[src/rtl/thumb_prefetch_queue.sv]
// -----------------------------------------------------------------------------
// thumb_prefetch_queue
//
// Instruction prefetch queue for a dual-issue Thumb decoder. Fetches FETCH_HW
// halfwords per access from a synchronous program memory (1-cycle latency)
// into a circular halfword queue, and presents the two oldest halfwords to
// the decoder. The decoder retires 0/1/2 halfwords per cycle. A flush
// redirects fetch to any halfword address, including odd (unaligned) ones.
//
// Ports:
//   clk, rst_n        clock, asynchronous active-low reset
//   mem_req/mem_addr  memory read request and FETCH_HW-aligned halfword addr
//   mem_rdata         read data, one cycle after mem_req, [15:0] = lowest addr
//   consume           halfwords retired by the decoder this cycle (0..2)
//   flush/flush_addr  discard queue contents and redirect fetch
//   IR_0/IR_1         oldest / second-oldest halfword (16'h0 when invalid)
//   valid_0/valid_1   slot valid flags (count >= 1 / count >= 2)
//   head_addr         halfword address of IR_0
// -----------------------------------------------------------------------------
module thumb_prefetch_queue #(
    parameter int ADDR_W     = 14,
    parameter int DEPTH      = 8,
    parameter int FETCH_HW   = 2,
    parameter int RESET_ADDR = 0
) (
    input  logic                    clk,
    input  logic                    rst_n,
    output logic                    mem_req,
    output logic [ADDR_W-1:0]       mem_addr,
    input  logic [16*FETCH_HW-1:0]  mem_rdata,
    input  logic [1:0]              consume,
    input  logic                    flush,
    input  logic [ADDR_W-1:0]       flush_addr,
    output logic [15:0]             IR_0,
    output logic [15:0]             IR_1,
    output logic                    valid_0,
    output logic                    valid_1,
    output logic [ADDR_W-1:0]       head_addr
);

    localparam int PTR_W = $clog2(DEPTH);
    localparam int CNT_W = PTR_W + 1;
    localparam int OCC_W = CNT_W + 1;

    localparam logic [ADDR_W-1:0] ALIGN_MASK = ~ADDR_W'(FETCH_HW - 1);
    localparam logic [ADDR_W-1:0] RESET_PC   = ADDR_W'(RESET_ADDR) & ALIGN_MASK;
    localparam logic              RESET_SKIP = (FETCH_HW == 2) && ((RESET_ADDR % 2) == 1);

    localparam logic [CNT_W-1:0]  FETCH_CNT  = CNT_W'(FETCH_HW);
    localparam logic [OCC_W-1:0]  FETCH_OCC  = OCC_W'(FETCH_HW);
    // Highest occupancy (after this cycle's consume, including reserved
    // in-flight slots) that still leaves room for one more full access.
    localparam logic [OCC_W-1:0]  ISSUE_LIMIT = OCC_W'(DEPTH - FETCH_HW);

    // State
    logic                    run_q,           run_d;
    logic [CNT_W-1:0]        count_q,         count_d;
    logic [PTR_W-1:0]        rd_ptr_q,        rd_ptr_d;
    logic [PTR_W-1:0]        wr_ptr_q,        wr_ptr_d;
    logic [ADDR_W-1:0]       head_addr_q,     head_addr_d;
    logic [ADDR_W-1:0]       fetch_pc_q,      fetch_pc_d;
    logic                    inflight_q,      inflight_d;
    logic                    skip_lo_q,       skip_lo_d;
    logic                    skip_inflight_q, skip_inflight_d;
    logic [15:0]             queue_q [DEPTH];
    logic [15:0]             queue_d [DEPTH];

    // Combinational helpers
    logic [CNT_W-1:0]        consumed;
    logic [CNT_W-1:0]        pushed;
    logic [OCC_W-1:0]        occupied_after;
    logic [PTR_W-1:0]        wr_idx;
    logic [PTR_W-1:0]        rd_idx1;

    // NOTE: every variable assigned in an always_comb gets a default at the
    // top of the block so that no path leaves it unassigned (no latches).
    always_comb begin
        // Decoder may over-ask; never retire more than is actually queued.
        consumed = (CNT_W'(consume) > count_q) ? count_q : CNT_W'(consume);

        // Response arriving this cycle is already counted via inflight_q, so
        // the next request is only issued if a full access will fit.
        occupied_after = {1'b0, count_q} - {1'b0, consumed}
                       + (inflight_q ? FETCH_OCC : '0);
        mem_req = run_q && !flush && (occupied_after <= ISSUE_LIMIT);

        // An odd redirect target drops the lower halfword of the first access.
        pushed = inflight_q ? (skip_inflight_q ? FETCH_CNT - CNT_W'(1) : FETCH_CNT)
                            : '0;

        run_d           = 1'b1;
        count_d         = count_q;
        rd_ptr_d        = rd_ptr_q;
        wr_ptr_d        = wr_ptr_q;
        head_addr_d     = head_addr_q;
        fetch_pc_d      = fetch_pc_q;
        inflight_d      = inflight_q;
        skip_lo_d       = skip_lo_q;
        skip_inflight_d = skip_inflight_q;
        queue_d         = queue_q;
        wr_idx          = '0;

        if (flush) begin
            // Redirect wins over consume, push and issue; the response that
            // lands in this cycle is discarded by clearing inflight.
            count_d         = '0;
            rd_ptr_d        = '0;
            wr_ptr_d        = '0;
            head_addr_d     = flush_addr;
            fetch_pc_d      = flush_addr & ALIGN_MASK;
            skip_lo_d       = (FETCH_HW == 2) && flush_addr[0];
            inflight_d      = 1'b0;
            skip_inflight_d = 1'b0;
        end else begin
            if (inflight_q) begin
                for (int i = 0; i < FETCH_HW; i++) begin
                    if (!(skip_inflight_q && (i == 0))) begin
                        wr_idx = wr_ptr_q + PTR_W'(i) - PTR_W'(skip_inflight_q);
                        queue_d[wr_idx] = mem_rdata[16*i +: 16];
                    end
                end
            end
            count_d     = count_q + pushed - consumed;
            rd_ptr_d    = rd_ptr_q + consumed[PTR_W-1:0];
            wr_ptr_d    = wr_ptr_q + pushed[PTR_W-1:0];
            head_addr_d = head_addr_q + ADDR_W'(consumed);
            inflight_d  = mem_req;
            // Remember whether this request carries a skipped lower halfword.
            skip_inflight_d = mem_req && skip_lo_q;
            if (mem_req) begin
                fetch_pc_d = fetch_pc_q + ADDR_W'(FETCH_HW);
                skip_lo_d  = 1'b0;
            end
        end
    end

    // NOTE: sequential state is updated only with non-blocking assignments so
    // every flop samples the pre-edge value of every other flop.
    always_ff @(posedge clk or negedge rst_n) begin
        if (!rst_n) begin
            run_q           <= 1'b0;
            count_q         <= '0;
            rd_ptr_q        <= '0;
            wr_ptr_q        <= '0;
            head_addr_q     <= ADDR_W'(RESET_ADDR);
            fetch_pc_q      <= RESET_PC;
            inflight_q      <= 1'b0;
            skip_lo_q       <= RESET_SKIP;
            skip_inflight_q <= 1'b0;
        end else begin
            run_q           <= run_d;
            count_q         <= count_d;
            rd_ptr_q        <= rd_ptr_d;
            wr_ptr_q        <= wr_ptr_d;
            head_addr_q     <= head_addr_d;
            fetch_pc_q      <= fetch_pc_d;
            inflight_q      <= inflight_d;
            skip_lo_q       <= skip_lo_d;
            skip_inflight_q <= skip_inflight_d;
        end
    end

    // NOTE: the halfword storage is deliberately not reset; count_q gates
    // every read, so stale contents are never observable.
    always_ff @(posedge clk) begin
        queue_q <= queue_d;
    end

    // Read side
    assign rd_idx1   = rd_ptr_q + PTR_W'(1);
    assign valid_0   = (count_q != '0);
    assign valid_1   = (count_q > CNT_W'(1));
    assign IR_0      = valid_0 ? queue_q[rd_ptr_q] : 16'h0;
    assign IR_1      = valid_1 ? queue_q[rd_idx1]  : 16'h0;
    assign mem_addr  = fetch_pc_q;
    assign head_addr = head_addr_q;

endmodule

[config.mk]
export PLATFORM = asap7
export DESIGN_NAME = thumb_prefetch_queue
export DESIGN_NICKNAME = d
export VERILOG_FILES = /design/src/rtl/thumb_prefetch_queue.sv
export SDC_FILE = /design/constraint.sdc
export NUM_CORES = 1
export LEC_CHECK = 0
export BUFFER_PORTS_ARGS = -buffer_cell BUFx2_ASAP7_75t_R
export CAP_MARGIN = 20
export CORE_AREA = 1 1 20.2 16.6
export CORNER = BC
export DETAILED_ROUTE_END_ITERATION = 10
export DIE_AREA = 0 0 21.2 17.6
export PLACE_DENSITY = 0.89
export SLEW_MARGIN = 40
export SYNTH_ARGS = -nofsm -noshare
export SYNTH_HDL_FRONTEND = slang
export SYNTH_SLANG_ARGS = --single-unit
[constraint.sdc]
# times in ps, capacitances in fF
create_clock -name clk -period 280 [get_ports clk]
set_input_delay 14 -clock clk [delete_from_list [all_inputs] [get_ports clk]]
set_output_delay 14 -clock clk [all_outputs]
set_load 1 [all_outputs]
==> results of run 1 <==
==> per-stage QoR <==
step,setup WS [ps],TNS [ps]
2_1_floorplan,11.5,0
3_3_place_gp,24.4,0
3_5_place_dp,20.6,0
4_1_cts,-1.22,-3.58
5_1_grt,-9.82,-145
6_report,-8.36,-79.9
==> metal layers <==
| layer | track usage (%) | up-vias | wire (um) |
|---|---|---|---|
| M7 | 0.216 | - | 0 |
| M6 | 0 | 0 | 34 |
| M5 | 3.63 | 37 | 230 |
| M4 | 8.13 | 386 | 1300 |
| M3 | 30.5 | 2367 | 2510 |
| M2 | 36.2 | 7881 | 1470 |
| M1 | - | 5225 | - |
==> tightest hold or removal path, cell delays in order <==
cell     delay [ps]
BUFx2            10
BUFx2            19
AO221x1          22
OA21x2           12
==> power groups by stage <==
stage	clock network [mW]	logic [mW]	registers (mW)
after detailed placement	0	2.97	1.73
after CTS	0.877	3.16	1.70
after global placement	0	2.93	1.72
final	0.892	3.50	1.72
after floorplan	0	2.48	1.67
after global routing	0.908	3.57	1.72
==> cell families (layout without fill, tap and decap cells) <==
family	Yosys count	in the layout
AND/OR/NAND/NOR	356	356
buffers and inverters	251	527
XOR/XNOR	22	22
AO/OA/AOI/OAI	511	511
adder cells (fa/ha/maj)	4	4
other	2	43
flip-flops	169	169
==> final cells by class <==
type / count / area share [%]
Multi-Input combinational cell: 893 / 48.7
Inverter: 121 / 2.72
Sequential cell: 169 / 26.4
Tie cell: 43 / 0.940
Timing Repair Buffer: 374 / 15.5
Clock inverter: 15 / 2.33
Clock buffer: 17 / 1.68
Tap cell: 114 / 1.66
==> worst max-delay path by stage <==
| stage | from | end | slack [ps] | cells past startpoint |
|---|---|---|---|---|
| floorplan | count_q[2]$_DFF_PN0_ | count_q[2]$_DFF_PN0_ | 12 | 11 |
| global placement | count_q[2]$_DFF_PN0_ | head_addr[10]$_DFF_PN0_ | 24 | 9 |
| detailed placement | count_q[1]$_DFF_PN0_ | head_addr[10]$_DFF_PN0_ | 21 | 10 |
| CTS | rd_ptr_q[1]$_DFF_PN0_ | IR_1[12] | -1 | 7 |
| global route | rd_ptr_q[1]$_DFF_PN0_ | IR_1[11] | -10 | 9 |
| finish | rd_ptr_q[1]$_DFF_PN0_ | IR_1[11] | -8 | 9 |
==> state kept, by name, indices dropped and copies added (netlist names) <==
signal and count:
rd_ptr_q 3, head_addr 14, count_q 4, skip_inflight_q 1, queue_q 128, inflight_q 1
mem_addr 13, skip_lo_q 1, run_q 1, wr_ptr_q 3
==> placed cells by master (no fill, tap or decap), drive strengths merged, types with 8 or more instances in the layout <==
cell type	n
INV	123
AND2	98
OR2	14
OAI22	54
CKINVDC	13
AO21	106
OR4	11
OR3	38
AND3	28
AOI211	8
BUF	391
OA21	119
DFFASRHQN	41
AO221	49
NOR2	43
OAI21	21
TIEHI	42
AO22	27
OA211	66
XNOR2	21
NAND2	108
AOI22	33
AO32	16
DFFHQN	128
==> what timing repair did <==
action                                  in CTS  in global routing
endpoints found under the setup margin      33                 35
gates resized for setup                     18                 52
hold buffers                               178                  2
hold endpoints to repair                   198                  2
cloned                                       2                  4
setup buffers                               11                 22
pin swaps                                    2                 23
==> results by group, run 1 <==
Run status
  – Run status: finished with violations
  – Failing checks: setup timing

Min path
  – HP Start: mem_rdata[18]
  – Worst Hold Class: in -> reg
  – WHS Path Cells: 4
  – Hold EP: queue_q[66]$_DFFE_PP_

Placement
  – Post-placement cell count: roughly 1500
  – PortBufs: around 110
  – Post-DP HPWL: about 3 mm
  – Placed cell area: around 170 um2
  – Final Wtd Congestion: between 0.6 and 0.7

Yosys
  – Xor/xnor share of the synthesized area: ~2.1%
  – Adder-cell share of the synthesized area: less than 1%
  – Fraction of registers with async set/reset: ~24%
  – Combinational family with the most area after synthesis: compound AO/OA/AOI/OAI gates
  – Top_reg_cell synth: DFFHQNx1
  – Simple logic cell fraction of the synthesized area: about 19%
  – Top post-synthesis cells by area: DFFHQNx1 23%, DFFASRHQNx1 9.4%, OA21x2 7.3%
  – Cell variety after synth: 47
  – Post-synth top area cell: DFFHQNx1
  – Post-Syn Instances: about 1300
  – Synth top area share: a little under a quarter
  – Synth Register Bits: 169
  – Compound-gate portion of the synthesized area: between 30% and 40%
  – Ys Warns: 1
  – Synthesized area: 165 um2
  – Seq/Total Area, Yosys: between 30% and 40%
  – Syn Area/Cell: 0.126 um2
  – Count leader, synth: DFFHQNx1
  – Most common library cells after synthesis: 128 x DFFHQNx1, 119 x OA21x2, 118 x INVx1

Drt
  – ANT nets after route: 0
  – Vias: between 15000 and 20000
  – Total length of routed wires: between 5 and 6 mm
  – WL per Instance: ~3.2 um
  – Initial drt markers: approximately 750
  – Vias/cell: a little over 9
  – Number of remaining DRC errors: 0
  – First drt pass iteration count: 5

Pwr
  – Flop pwr share: approximately 28%
  – Comb power frac: a little under three fifths
  – Leakage power: around 120 nW
  – Switching power total: between 2 and 2.5 mW
  – Clock power share: ~15%
  – Total power: around 6 mW
  – VDD IR max: between 0.01 and 0.015 V
  – PwrDens: ~30000 nW/um2
  – Switch share: ~40%
  – Int Pwr: ~3.7 mW

Global routing
  – Vias in the first global route: approximately 13000
  – Largest net degree at the start of global routing: 64
  – First-pass GRT wire length: about 7.5 mm
  – Total congestion overflow: 0
  – GRT Overall Usage: roughly 16%

Timing
  – Setup Skew: 4.32 ps
  – Worst rel slew slack: between 50 and 60%
  – Final setup fails: 22
  – Hold WS: 0.981 ps
  – RSZ-0062 raised after global routing: true
  – Slew Limit Fails: 0
  – Peak Freq: between 3000 and 4000 MHz
  – Final hold violations: 0
  – Final Cycle Share: 103%
  – Tmin final: between 200 and 300 ps
  – Worst-margin pin slew: between 100 and 150 ps
  – Fin worst setup slack: -8.36 ps

Die
  – Die Y-Extent: between 15 and 20 um
  – Core region area: 295 um2
  – Die width: 21.2 um
  – Io pins: about 110
  – Rows: 57
  – Die area: approximately 370 um2
  – Starting Density: around 56%

Finish
  – Fin cells: about 1700
  – Ant diodes: 0
  – Share of post-route cells with drive strength above 1: around 46%
  – Area taken by multi-input logic gates: just under 100 um2
  – Post-route cell area: ~200 um2
  – Fin nets: 1673
  – Area taken by flip-flops and latches: around 53 um2
  – Util after Layout: about two thirds
  – Synth-to-Final Area Change: 21.0%
  – FILL cells: between 1000 and 1500

Setup path
  – Crit path buf inv count: 5
  – WP data required: roughly 270 ps
  – Worst reg2reg path depth: 11
  – RR Startpoint: count_q[1]$_DFF_PN0_
  – Reg-to-reg slack, setup: 1 ps
  – Setup Crit Path Kind: reg -> out
  – Slowest Stage Delay on Critical Path: 47 ps
  – Crit path launch type: register
  – CP Max Fanout: 7
  – Crit path capture type: primary output
  – Critical Path AT: ~270 ps
  – Critical path, cell by cell: BUFx6f > BUFx12f > NAND2x2 > BUFx6f > BUFx3 > OAI22x1 > OR3x1 > OA211x2 > BUFx3
  – Worst path top cell family by delay: buffers and inverters
  – Slowest-stage cell, CP: DFFASRHQNx1
  – Reg-to-reg endpoint: count_q[2]$_DFF_PN0_

Clock network
  – Clk sinks: 169
  – Clock tree from TritonCTS: done
  – CTS H-tree depth: 4
  – Longest Clk Path Bufs: 2
  – CTS root buffer: BUFx4
  – Clk slew on worst S/H paths: 16 ps
  – Clk Latency, worst-skew pair: roughly 67 ps
  – Num CTS Buffers: 17

Flow run
  – Max cap viols: 0
Note: power is estimated with default switching activity, not from simulation.
==> run 2: changes to the inputs <==
SKIP_LAST_GASP = 1   (was default)
==> results by group, run 2 (synthesized netlist as in run 1, its figures left out) <==
Run status
  – Run status: finished with violations (unchanged)
  – Failing checks: hold timing, setup timing (was setup timing)

Placement
  – Post-DP HPWL: 3.00 mm (unchanged)
  – Post-placement cell count: 1498 (unchanged)
  – PortBufs: 112 (unchanged)
  – Dpl ws: 20.6 ps (unchanged)
  – Final Wtd Congestion: 0.622 (unchanged)
  – Placed cell area: 173 um2 (unchanged)

Setup path
  – Worst reg2reg path depth: 11 (unchanged)
  – Crit path launch type: register (unchanged)
  – Reg-to-reg endpoint: head_addr[10]$_DFF_PN0_ (was count_q[2]$_DFF_PN0_)
  – Crit path buf inv count: 4 (was 5)
  – Slowest Stage Delay on Critical Path: 47 ps (about the same)
  – Critical Path AT: 278 ps (was 274 ps)
  – Crit path capture type: primary output (unchanged)
  – Worst path top cell family by delay: buffers and inverters (unchanged)
  – Reg-to-reg slack, setup: 0.9 ps (was 1 ps)
  – Critical Path Stages: 8 (was 9)
  – Slowest-stage cell, CP: DFFASRHQNx1 (unchanged)
  – RR Startpoint: count_q[1]$_DFF_PN0_ (unchanged)
  – Setup Crit Path Kind: reg -> out (unchanged)
  – CP Capture Point: IR_0[12] (was IR_1[11])
  – CP Max Fanout: 26 (was 7)
  – Worst Setup SP: rd_ptr_q[1]$_DFF_PN0_ (unchanged)
  – Critical path, cell by cell: BUFx6f > INVx6 > BUFx12f > AO21x2 > NOR2x1 > OR3x1 > OA211x2 > BUFx2 (was BUFx6f > BUFx12f > NAND2x2 > BUFx6f > BUFx3 > OAI22x1 > OR3x1 > OA211x2 > BUFx3)
  – WP data required: 266 ps (about the same)

Finish
  – Post-route cell area: 200 um2 (about the same)
  – Util after Layout: 67.8% (about the same)
  – Largest register by flop count: queue_q (unchanged)
  – Area taken by flip-flops and latches: 52.9 um2 (unchanged)
  – Most common cell after layout, fill and taps aside: BUFx2 (unchanged)
  – Ant diodes: 0 (unchanged)
  – Max reg flops: 128 (unchanged)
  – Share of post-route cells with drive strength above 1: 46.0% (unchanged)
  – Synth-to-Final Area Change: 21.0% (about the same)
  – Fin nets: 1673 (unchanged)
  – Area taken by multi-input logic gates: 97.5 um2 (unchanged)
  – Most frequent cells in the layout: 290 x BUFx2, 128 x DFFHQNx1, 119 x OA21x2 (was 281 x BUFx2, 128 x DFFHQNx1, 119 x OA21x2)
  – FILL cells: 1132 (was 1129)
  – Fin cells: 1746 (unchanged)

Drt
  – ANT nets after route: 0 (unchanged)
  – Vias/cell: 9.15 (was 9.10)
  – M4 wire length: 1.33 mm (was 1.30 mm)
  – Initial drt markers: 627 (was 754)
  – Wire length on M3: 2.49 mm (was 2.51 mm)
  – Wire length on M2: 1.47 mm (about the same)
  – First drt pass iteration count: 5 (unchanged)
  – WL per Instance: 3.20 um (was 3.18 um)
  – Total length of routed wires: 5.58 mm (was 5.55 mm)
  – Number of remaining DRC errors: 0 (unchanged)
  – Vias: 16000 (was 15900)

Pwr
  – Clock power share: 14.7% (was 14.6%)
  – Leakage power: 124 nW (was 125 nW)
  – Int Pwr: 3.65 mW (was 3.66 mW)
  – VDD IR max: 0.0109 V (was 0.0106 V)
  – Comb power frac: 57.1% (was 57.3%)
  – Switch share: 40.2% (was 40.1%)
  – PwrDens: 30500 nW/um2 (was 30600 nW/um2)
  – Switching power total: 2.45 mW (about the same)
  – Flop pwr share: 28.2% (was 28.1%)

Timing
  – Final hold violations: 3 (was 0)
  – Fin worst setup slack: -12.2 ps (was -8.36 ps)
  – Setup total negative slack: -86.0 ps (was -79.9 ps)
  – Setup Skew: 9.13 ps (was 4.32 ps)
  – Tmin final: 292 ps (was 288 ps)
  – Worst rel slew slack: 51.6% (was 54.2%)
  – Slew Limit Fails: 0 (unchanged)
  – RSZ-0062 raised after global routing: true (unchanged)
  – Final Cycle Share: 104% (was 103%)
  – Worst-margin pin slew: 155 ps (was 147 ps)
  – Peak Freq: 3420 MHz (was 3470 MHz)
  – Final setup fails: 26 (was 22)
  – Hold WS: -3.40 ps (was 0.981 ps)

Clock network
  – Num CTS Buffers: 17 (unchanged)
  – Clk sinks: 169 (unchanged)
  – Clk slew on worst S/H paths: 19 ps (was 16 ps)
  – Clock tree from TritonCTS: done (unchanged)
  – CTS H-tree depth: 4 (unchanged)
  – CTS root buffer: BUFx4 (unchanged)
  – Clk Latency, worst-skew pair: 70 ps (was 67 ps)
  – Longest Clk Path Bufs: 2 (unchanged)

Die
  – Die width: 21.2 um (unchanged)
  – Core region area: 295 um2 (unchanged)
  – Io pins: 114 (unchanged)
  – Die area: 373 um2 (unchanged)
  – Die Y-Extent: 17.6 um (unchanged)
  – Starting Density: 56.0% (unchanged)
  – Rows: 57 (unchanged)

Global routing
  – Vias in the first global route: 13400 (unchanged)
  – Largest net degree at the start of global routing: 64 (unchanged)
  – First-pass GRT wire length: 7.50 mm (unchanged)
  – Total congestion overflow: 0 (unchanged)
  – GRT Overall Usage: 16.0% (unchanged)

Flow run
  – Max cap viols: 0 (unchanged)

Min path
  – Worst Hold Class: in -> reg (unchanged)
run 2: worst min-delay path by stage:
| stage | start | end | slack (ps) | depth (start not counted) |
|---|---|---|---|---|
| floorplan | rst_n | count_q[0]$_DFF_PN0_ | -3 | 0 |
| global placement | flush_addr[4] | head_addr[4]$_DFF_PN0_ | 33 | 2 |
| detailed placement | flush_addr[4] | head_addr[4]$_DFF_PN0_ | 33 | 2 |
| CTS | flush_addr[9] | mem_addr[9]$_DFFE_PN0P_ | 0.03 | 5 |
| global route | flush_addr[0] | skip_lo_q$_DFFE_PN0P_ | -1 | 5 |
| finish | flush_addr[0] | skip_lo_q$_DFFE_PN0P_ | -3 | 5 |
run 2: repair_timing:
action,in CTS,in global routing
endpoints found under the hold margin,198,2
cloned,2,4
setup buffers,11,22
hold buffers,178,2
gates resized for setup,18,43
pin swaps,2,21
endpoints found under the setup margin,33,35
run 2: power by group through the flow:
stage               clock network (mW)  registers [mW]  logic (mW)
finish                           0.895            1.72        3.49
global route                     0.909            1.73        3.55
CTS                              0.877            1.70        3.16
detailed placement                   0            1.73        2.97
global placement                     0            1.72        2.93
floorplan                            0            1.67        2.48
run 2: routing by layer:
layer	global-route usage [%]	part of all wire [%]	vias up
M1	-	-	5226
M2	36.2	26	7900
M3	30.5	45	2356
M4	8.13	24	427
M5	3.63	4.5	63
M6	0	0.77	0
M7	0.216	0	-
run 2: worst min-delay path, cell delays in order:
cell and delay [ps]:
BUFx2 10, BUFx2 12, BUFx2 12, AND2x2 15, OR2x2 17
run 2: layout make-up:
type / instances / area share [%]
Multi-Input combinational cell: 893 / 48.8
Sequential cell: 169 / 26.4
Timing Repair Buffer: 374 / 15.4
Inverter: 121 / 2.72
Clock inverter: 15 / 2.33
Clock buffer: 17 / 1.68
Tap cell: 114 / 1.66
Tie cell: 43 / 0.941
run 2: per-stage QoR:
step,hold WS (ps),total power [mW]
floorplan,-2.90,4.15
global placement,32.8,4.65
detailed placement,32.7,4.70
CTS,0.0290,5.74
global route,-1.38,6.19
finish,-3.40,6.10
==> run 3: changes to the inputs <==
CORE_AREA = 2.5 2.5 21.7 18.1   (was 1 1 20.2 16.6)
DIE_AREA = 0 0 24.2 20.6   (was 0 0 21.2 17.6)
==> results by group, run 3 (synthesized netlist as in run 1, its figures left out) <==
Timing
  – Tmin final: 287 ps (was 292 ps)
  – Worst rel slew slack: 51.1% (was 51.6%)
  – Slew Limit Fails: 0 (unchanged)
  – RSZ-0062 raised after global routing: true (unchanged)
  – Worst-margin pin slew: 157 ps (was 155 ps)
  – Peak Freq: 3490 MHz (was 3420 MHz)
  – Final hold violations: 0 (was 3)
  – Fin worst setup slack: -6.69 ps (was -12.2 ps)
  – Final setup fails: 14 (was 26)
  – Final Cycle Share: 102% (was 104%)
  – Setup Skew: 8.63 ps (was 9.13 ps)

Setup path
  – Setup Crit Path Kind: reg -> out (unchanged)
  – Reg-to-reg slack, setup: 7 ps (was 0.9 ps)
  – RR Startpoint: count_q[3]$_DFF_PN0_ (was count_q[1]$_DFF_PN0_)
  – Reg-to-reg endpoint: head_addr[10]$_DFF_PN0_ (unchanged)
  – CP Capture Point: IR_0[12] (unchanged)
  – Worst path top cell family by delay: buffers and inverters (unchanged)
  – CP Max Fanout: 34 (was 26)
  – WP data required: 266 ps (about the same)
  – Critical path, cell by cell: BUFx3 > BUFx4 > OA211x2 > OA211x2 > BUFx2 (was BUFx6f > INVx6 > BUFx12f > AO21x2 > NOR2x1 > OR3x1 > OA211x2 > BUFx2)
  – Slowest-stage cell, CP: DFFASRHQNx1 (unchanged)
  – Critical Path AT: 273 ps (was 278 ps)
  – Worst reg2reg path depth: 9 (was 11)
  – Worst Setup SP: rd_ptr_q[0]$_DFF_PN0_ (was rd_ptr_q[1]$_DFF_PN0_)
  – Crit path capture type: primary output (unchanged)
  – Slowest Stage Delay on Critical Path: 49 ps (was 47 ps)
  – Crit path buf inv count: 3 (was 4)
  – Cell with the most instances on the worst path: OA211x2
  – Crit path launch type: register (unchanged)
  – Critical Path Stages: 5 (was 8)

Finish
  – Largest register by flop count: queue_q (unchanged)
  – Share of post-route cells with drive strength above 1: 46.2% (was 46.0%)
  – Max reg flops: 128 (unchanged)
  – Most common cell after layout, fill and taps aside: BUFx2 (unchanged)
  – Fin nets: 1673 (unchanged)
  – Ant diodes: 0 (unchanged)
  – FILL cells: 1156 (was 1132)
  – Most frequent cells in the layout: 288 x BUFx2, 128 x DFFHQNx1, 119 x OA21x2 (was 290 x BUFx2, 128 x DFFHQNx1, 119 x OA21x2)
  – Post-route cell area: 198 um2 (was 200 um2)
  – Synth-to-Final Area Change: 19.8% (was 21.0%)

Drt
  – ANT nets after route: 0 (unchanged)
  – M4 wire length: 1.23 mm (was 1.33 mm)
  – First drt pass iteration count: 4 (was 5)
  – Wire length on M2: 1.52 mm (was 1.47 mm)
  – Vias/cell: 8.79 (was 9.15)
  – Number of remaining DRC errors: 0 (unchanged)
  – Initial drt markers: 610 (was 627)
  – Total length of routed wires: 5.25 mm (was 5.58 mm)
  – Vias: 15400 (was 16000)
  – WL per Instance: 3.00 um (was 3.20 um)
  – Wire length on M3: 2.33 mm (was 2.49 mm)

Clock network
  – CTS H-tree depth: 4 (unchanged)
  – CTS root buffer: BUFx4 (unchanged)
  – Longest Clk Path Bufs: 2 (unchanged)
  – Clk slew on worst S/H paths: 15 ps (was 19 ps)
  – Clk sinks: 169 (unchanged)
  – Clock tree from TritonCTS: done (unchanged)
  – Clk Latency, worst-skew pair: 69 ps (was 70 ps)
  – Num CTS Buffers: 17 (unchanged)

Die
  – Core region area: 294 um2 (was 295 um2)
  – Die Y-Extent: 20.6 um (was 17.6 um)
  – Starting Density: 56.2% (was 56.0%)
  – Rows: 57 (unchanged)
  – Die area: 499 um2 (was 373 um2)
  – Io pins: 114 (unchanged)
  – Die width: 24.2 um (was 21.2 um)

Pwr
  – Leakage power: 123 nW (was 124 nW)
  – Comb power frac: 56.6% (was 57.1%)
  – VDD IR max: 0.00987 V (was 0.0109 V)
  – Clock power share: 15.1% (was 14.7%)
  – Flop pwr share: 28.3% (was 28.2%)
  – PwrDens: 30600 nW/um2 (was 30500 nW/um2)
  – Switching power total: 2.38 mW (was 2.45 mW)
  – Switch share: 39.3% (was 40.2%)
  – Int Pwr: 3.68 mW (was 3.65 mW)
  – Total power: 6.05 mW (was 6.10 mW)

Global routing
  – GRT Overall Usage: 11.8% (was 16.0%)
  – First-pass GRT wire length: 7.54 mm (was 7.50 mm)
  – Vias in the first global route: 13000 (was 13400)
  – Total congestion overflow: 0 (unchanged)
  – Largest net degree at the start of global routing: 48 (was 64)

Min path
  – Worst Hold Class: in -> reg (unchanged)
  – HP Start: mem_rdata[29] (was flush_addr[0])

Run status
  – Run status: finished with violations (unchanged)
  – Failing checks: setup timing (was hold timing, setup timing)

Placement
  – PortBufs: 112 (unchanged)
  – Final Wtd Congestion: 0.596 (was 0.622)
  – Post-DP HPWL: 3.19 mm (was 3.00 mm)
  – Placed cell area: 173 um2 (about the same)

Flow run
  – Max cap viols: 0 (unchanged)
-- run 3: cell count changes in the layout (fill, tap and decap cells not counted), moves of 4 or more --
cell,delta
AO21x2,+4
INVx8,+4
BUFx3,+10
BUFx6f,-5
AO21x1,-4
-- run 3: per-stage QoR --
| step | hold slack (ps) | worst slack (ps) | setup TNS, ps | instances | util, % |
|---|---|---|---|---|---|
| 2_1_floorplan | -2.90 | 11.5 | 0 | 1356 | - |
| 3_3_place_gp | 32.2 | 24.7 | 0 | 1495 | 58.7 |
| 3_5_place_dp | 32.7 | 22.2 | 0 | 1495 | 58.7 |
| 4_1_cts | 0.0530 | -1.81 | -1.81 | 1723 | 66.3 |
| 5_1_grt | 0.263 | -7.70 | -136 | 1746 | 67.3 |
| 6_report | 1.97 | -6.69 | -32.1 | 1746 | 67.3 |
-- run 3: area by class of cell --
class / instances / area [um2] / area share (%)
Tie cell: 43 / 1.88 / 0.950
Clock inverter: 14 / 3.06 / 1.55
Inverter: 121 / 5.44 / 2.75
Timing Repair Buffer: 374 / 30.2 / 15.2
Multi-Input combinational cell: 893 / 97.5 / 49.2
Tap cell: 114 / 3.32 / 1.68
Sequential cell: 169 / 52.9 / 26.7
Clock buffer: 18 / 3.81 / 1.92
-- run 3: worst reg2reg max path, stage delays in order, from the launching register on --
cell and delay [ps]:
DFFASRHQNx1 47, OA211x2 40, OR2x2 23, AND2x2 23, NOR2x1 13, FAx1 22
OR3x1 30, OR3x1 23, XNOR2x2 21, AO21x1 13
-- run 3: layer usage --
layer  vias to the layer above  GRT usage, %  share of wire (%)
M7                           -             0                  0
M6                           0             0               0.29
M5                          16          2.07                3.0
M4                         267          6.37                 23
M3                        2029          21.7                 44
M2                        7816          27.5                 29
M1                        5225             -                  -
-- run 3: worst min-delay path by stage --
| stage | to | slack, ps | cells after the start |
|---|---|---|---|
| after floorplan | count_q[0]$_DFF_PN0_ | -3 | 0 |
| after global placement | count_q[1]$_DFF_PN0_ | 32 | 2 |
| after detailed placement | count_q[1]$_DFF_PN0_ | 33 | 2 |
| after CTS | mem_addr[2]$_DFFE_PN0P_ | 0.05 | 5 |
| after global routing | queue_q[17]$_DFFE_PP_ | 0.3 | 4 |
| final | queue_q[93]$_DFFE_PP_ | 2 | 5 |
-- run 3: power groups by stage --
stage                     logic (mW)  clock network (mW)  registers [mW]
after global placement          2.96                   0            1.72
after floorplan                 2.48                   0            1.67
after global routing            3.53               0.929            1.72
final                           3.43               0.914            1.71
after CTS                       3.22               0.900            1.69
after detailed placement        2.99                   0            1.73
-- run 3: what timing repair did --
item | in CTS | in global routing
gates resized for setup | 22 | 36
pin swaps | 3 | 17
setup buffers | 16 | 15
hold buffers | 177 | 6
setup endpoints to repair | 33 | 32
gates cloned | 3 | 2
hold endpoints to repair | 197 | 5
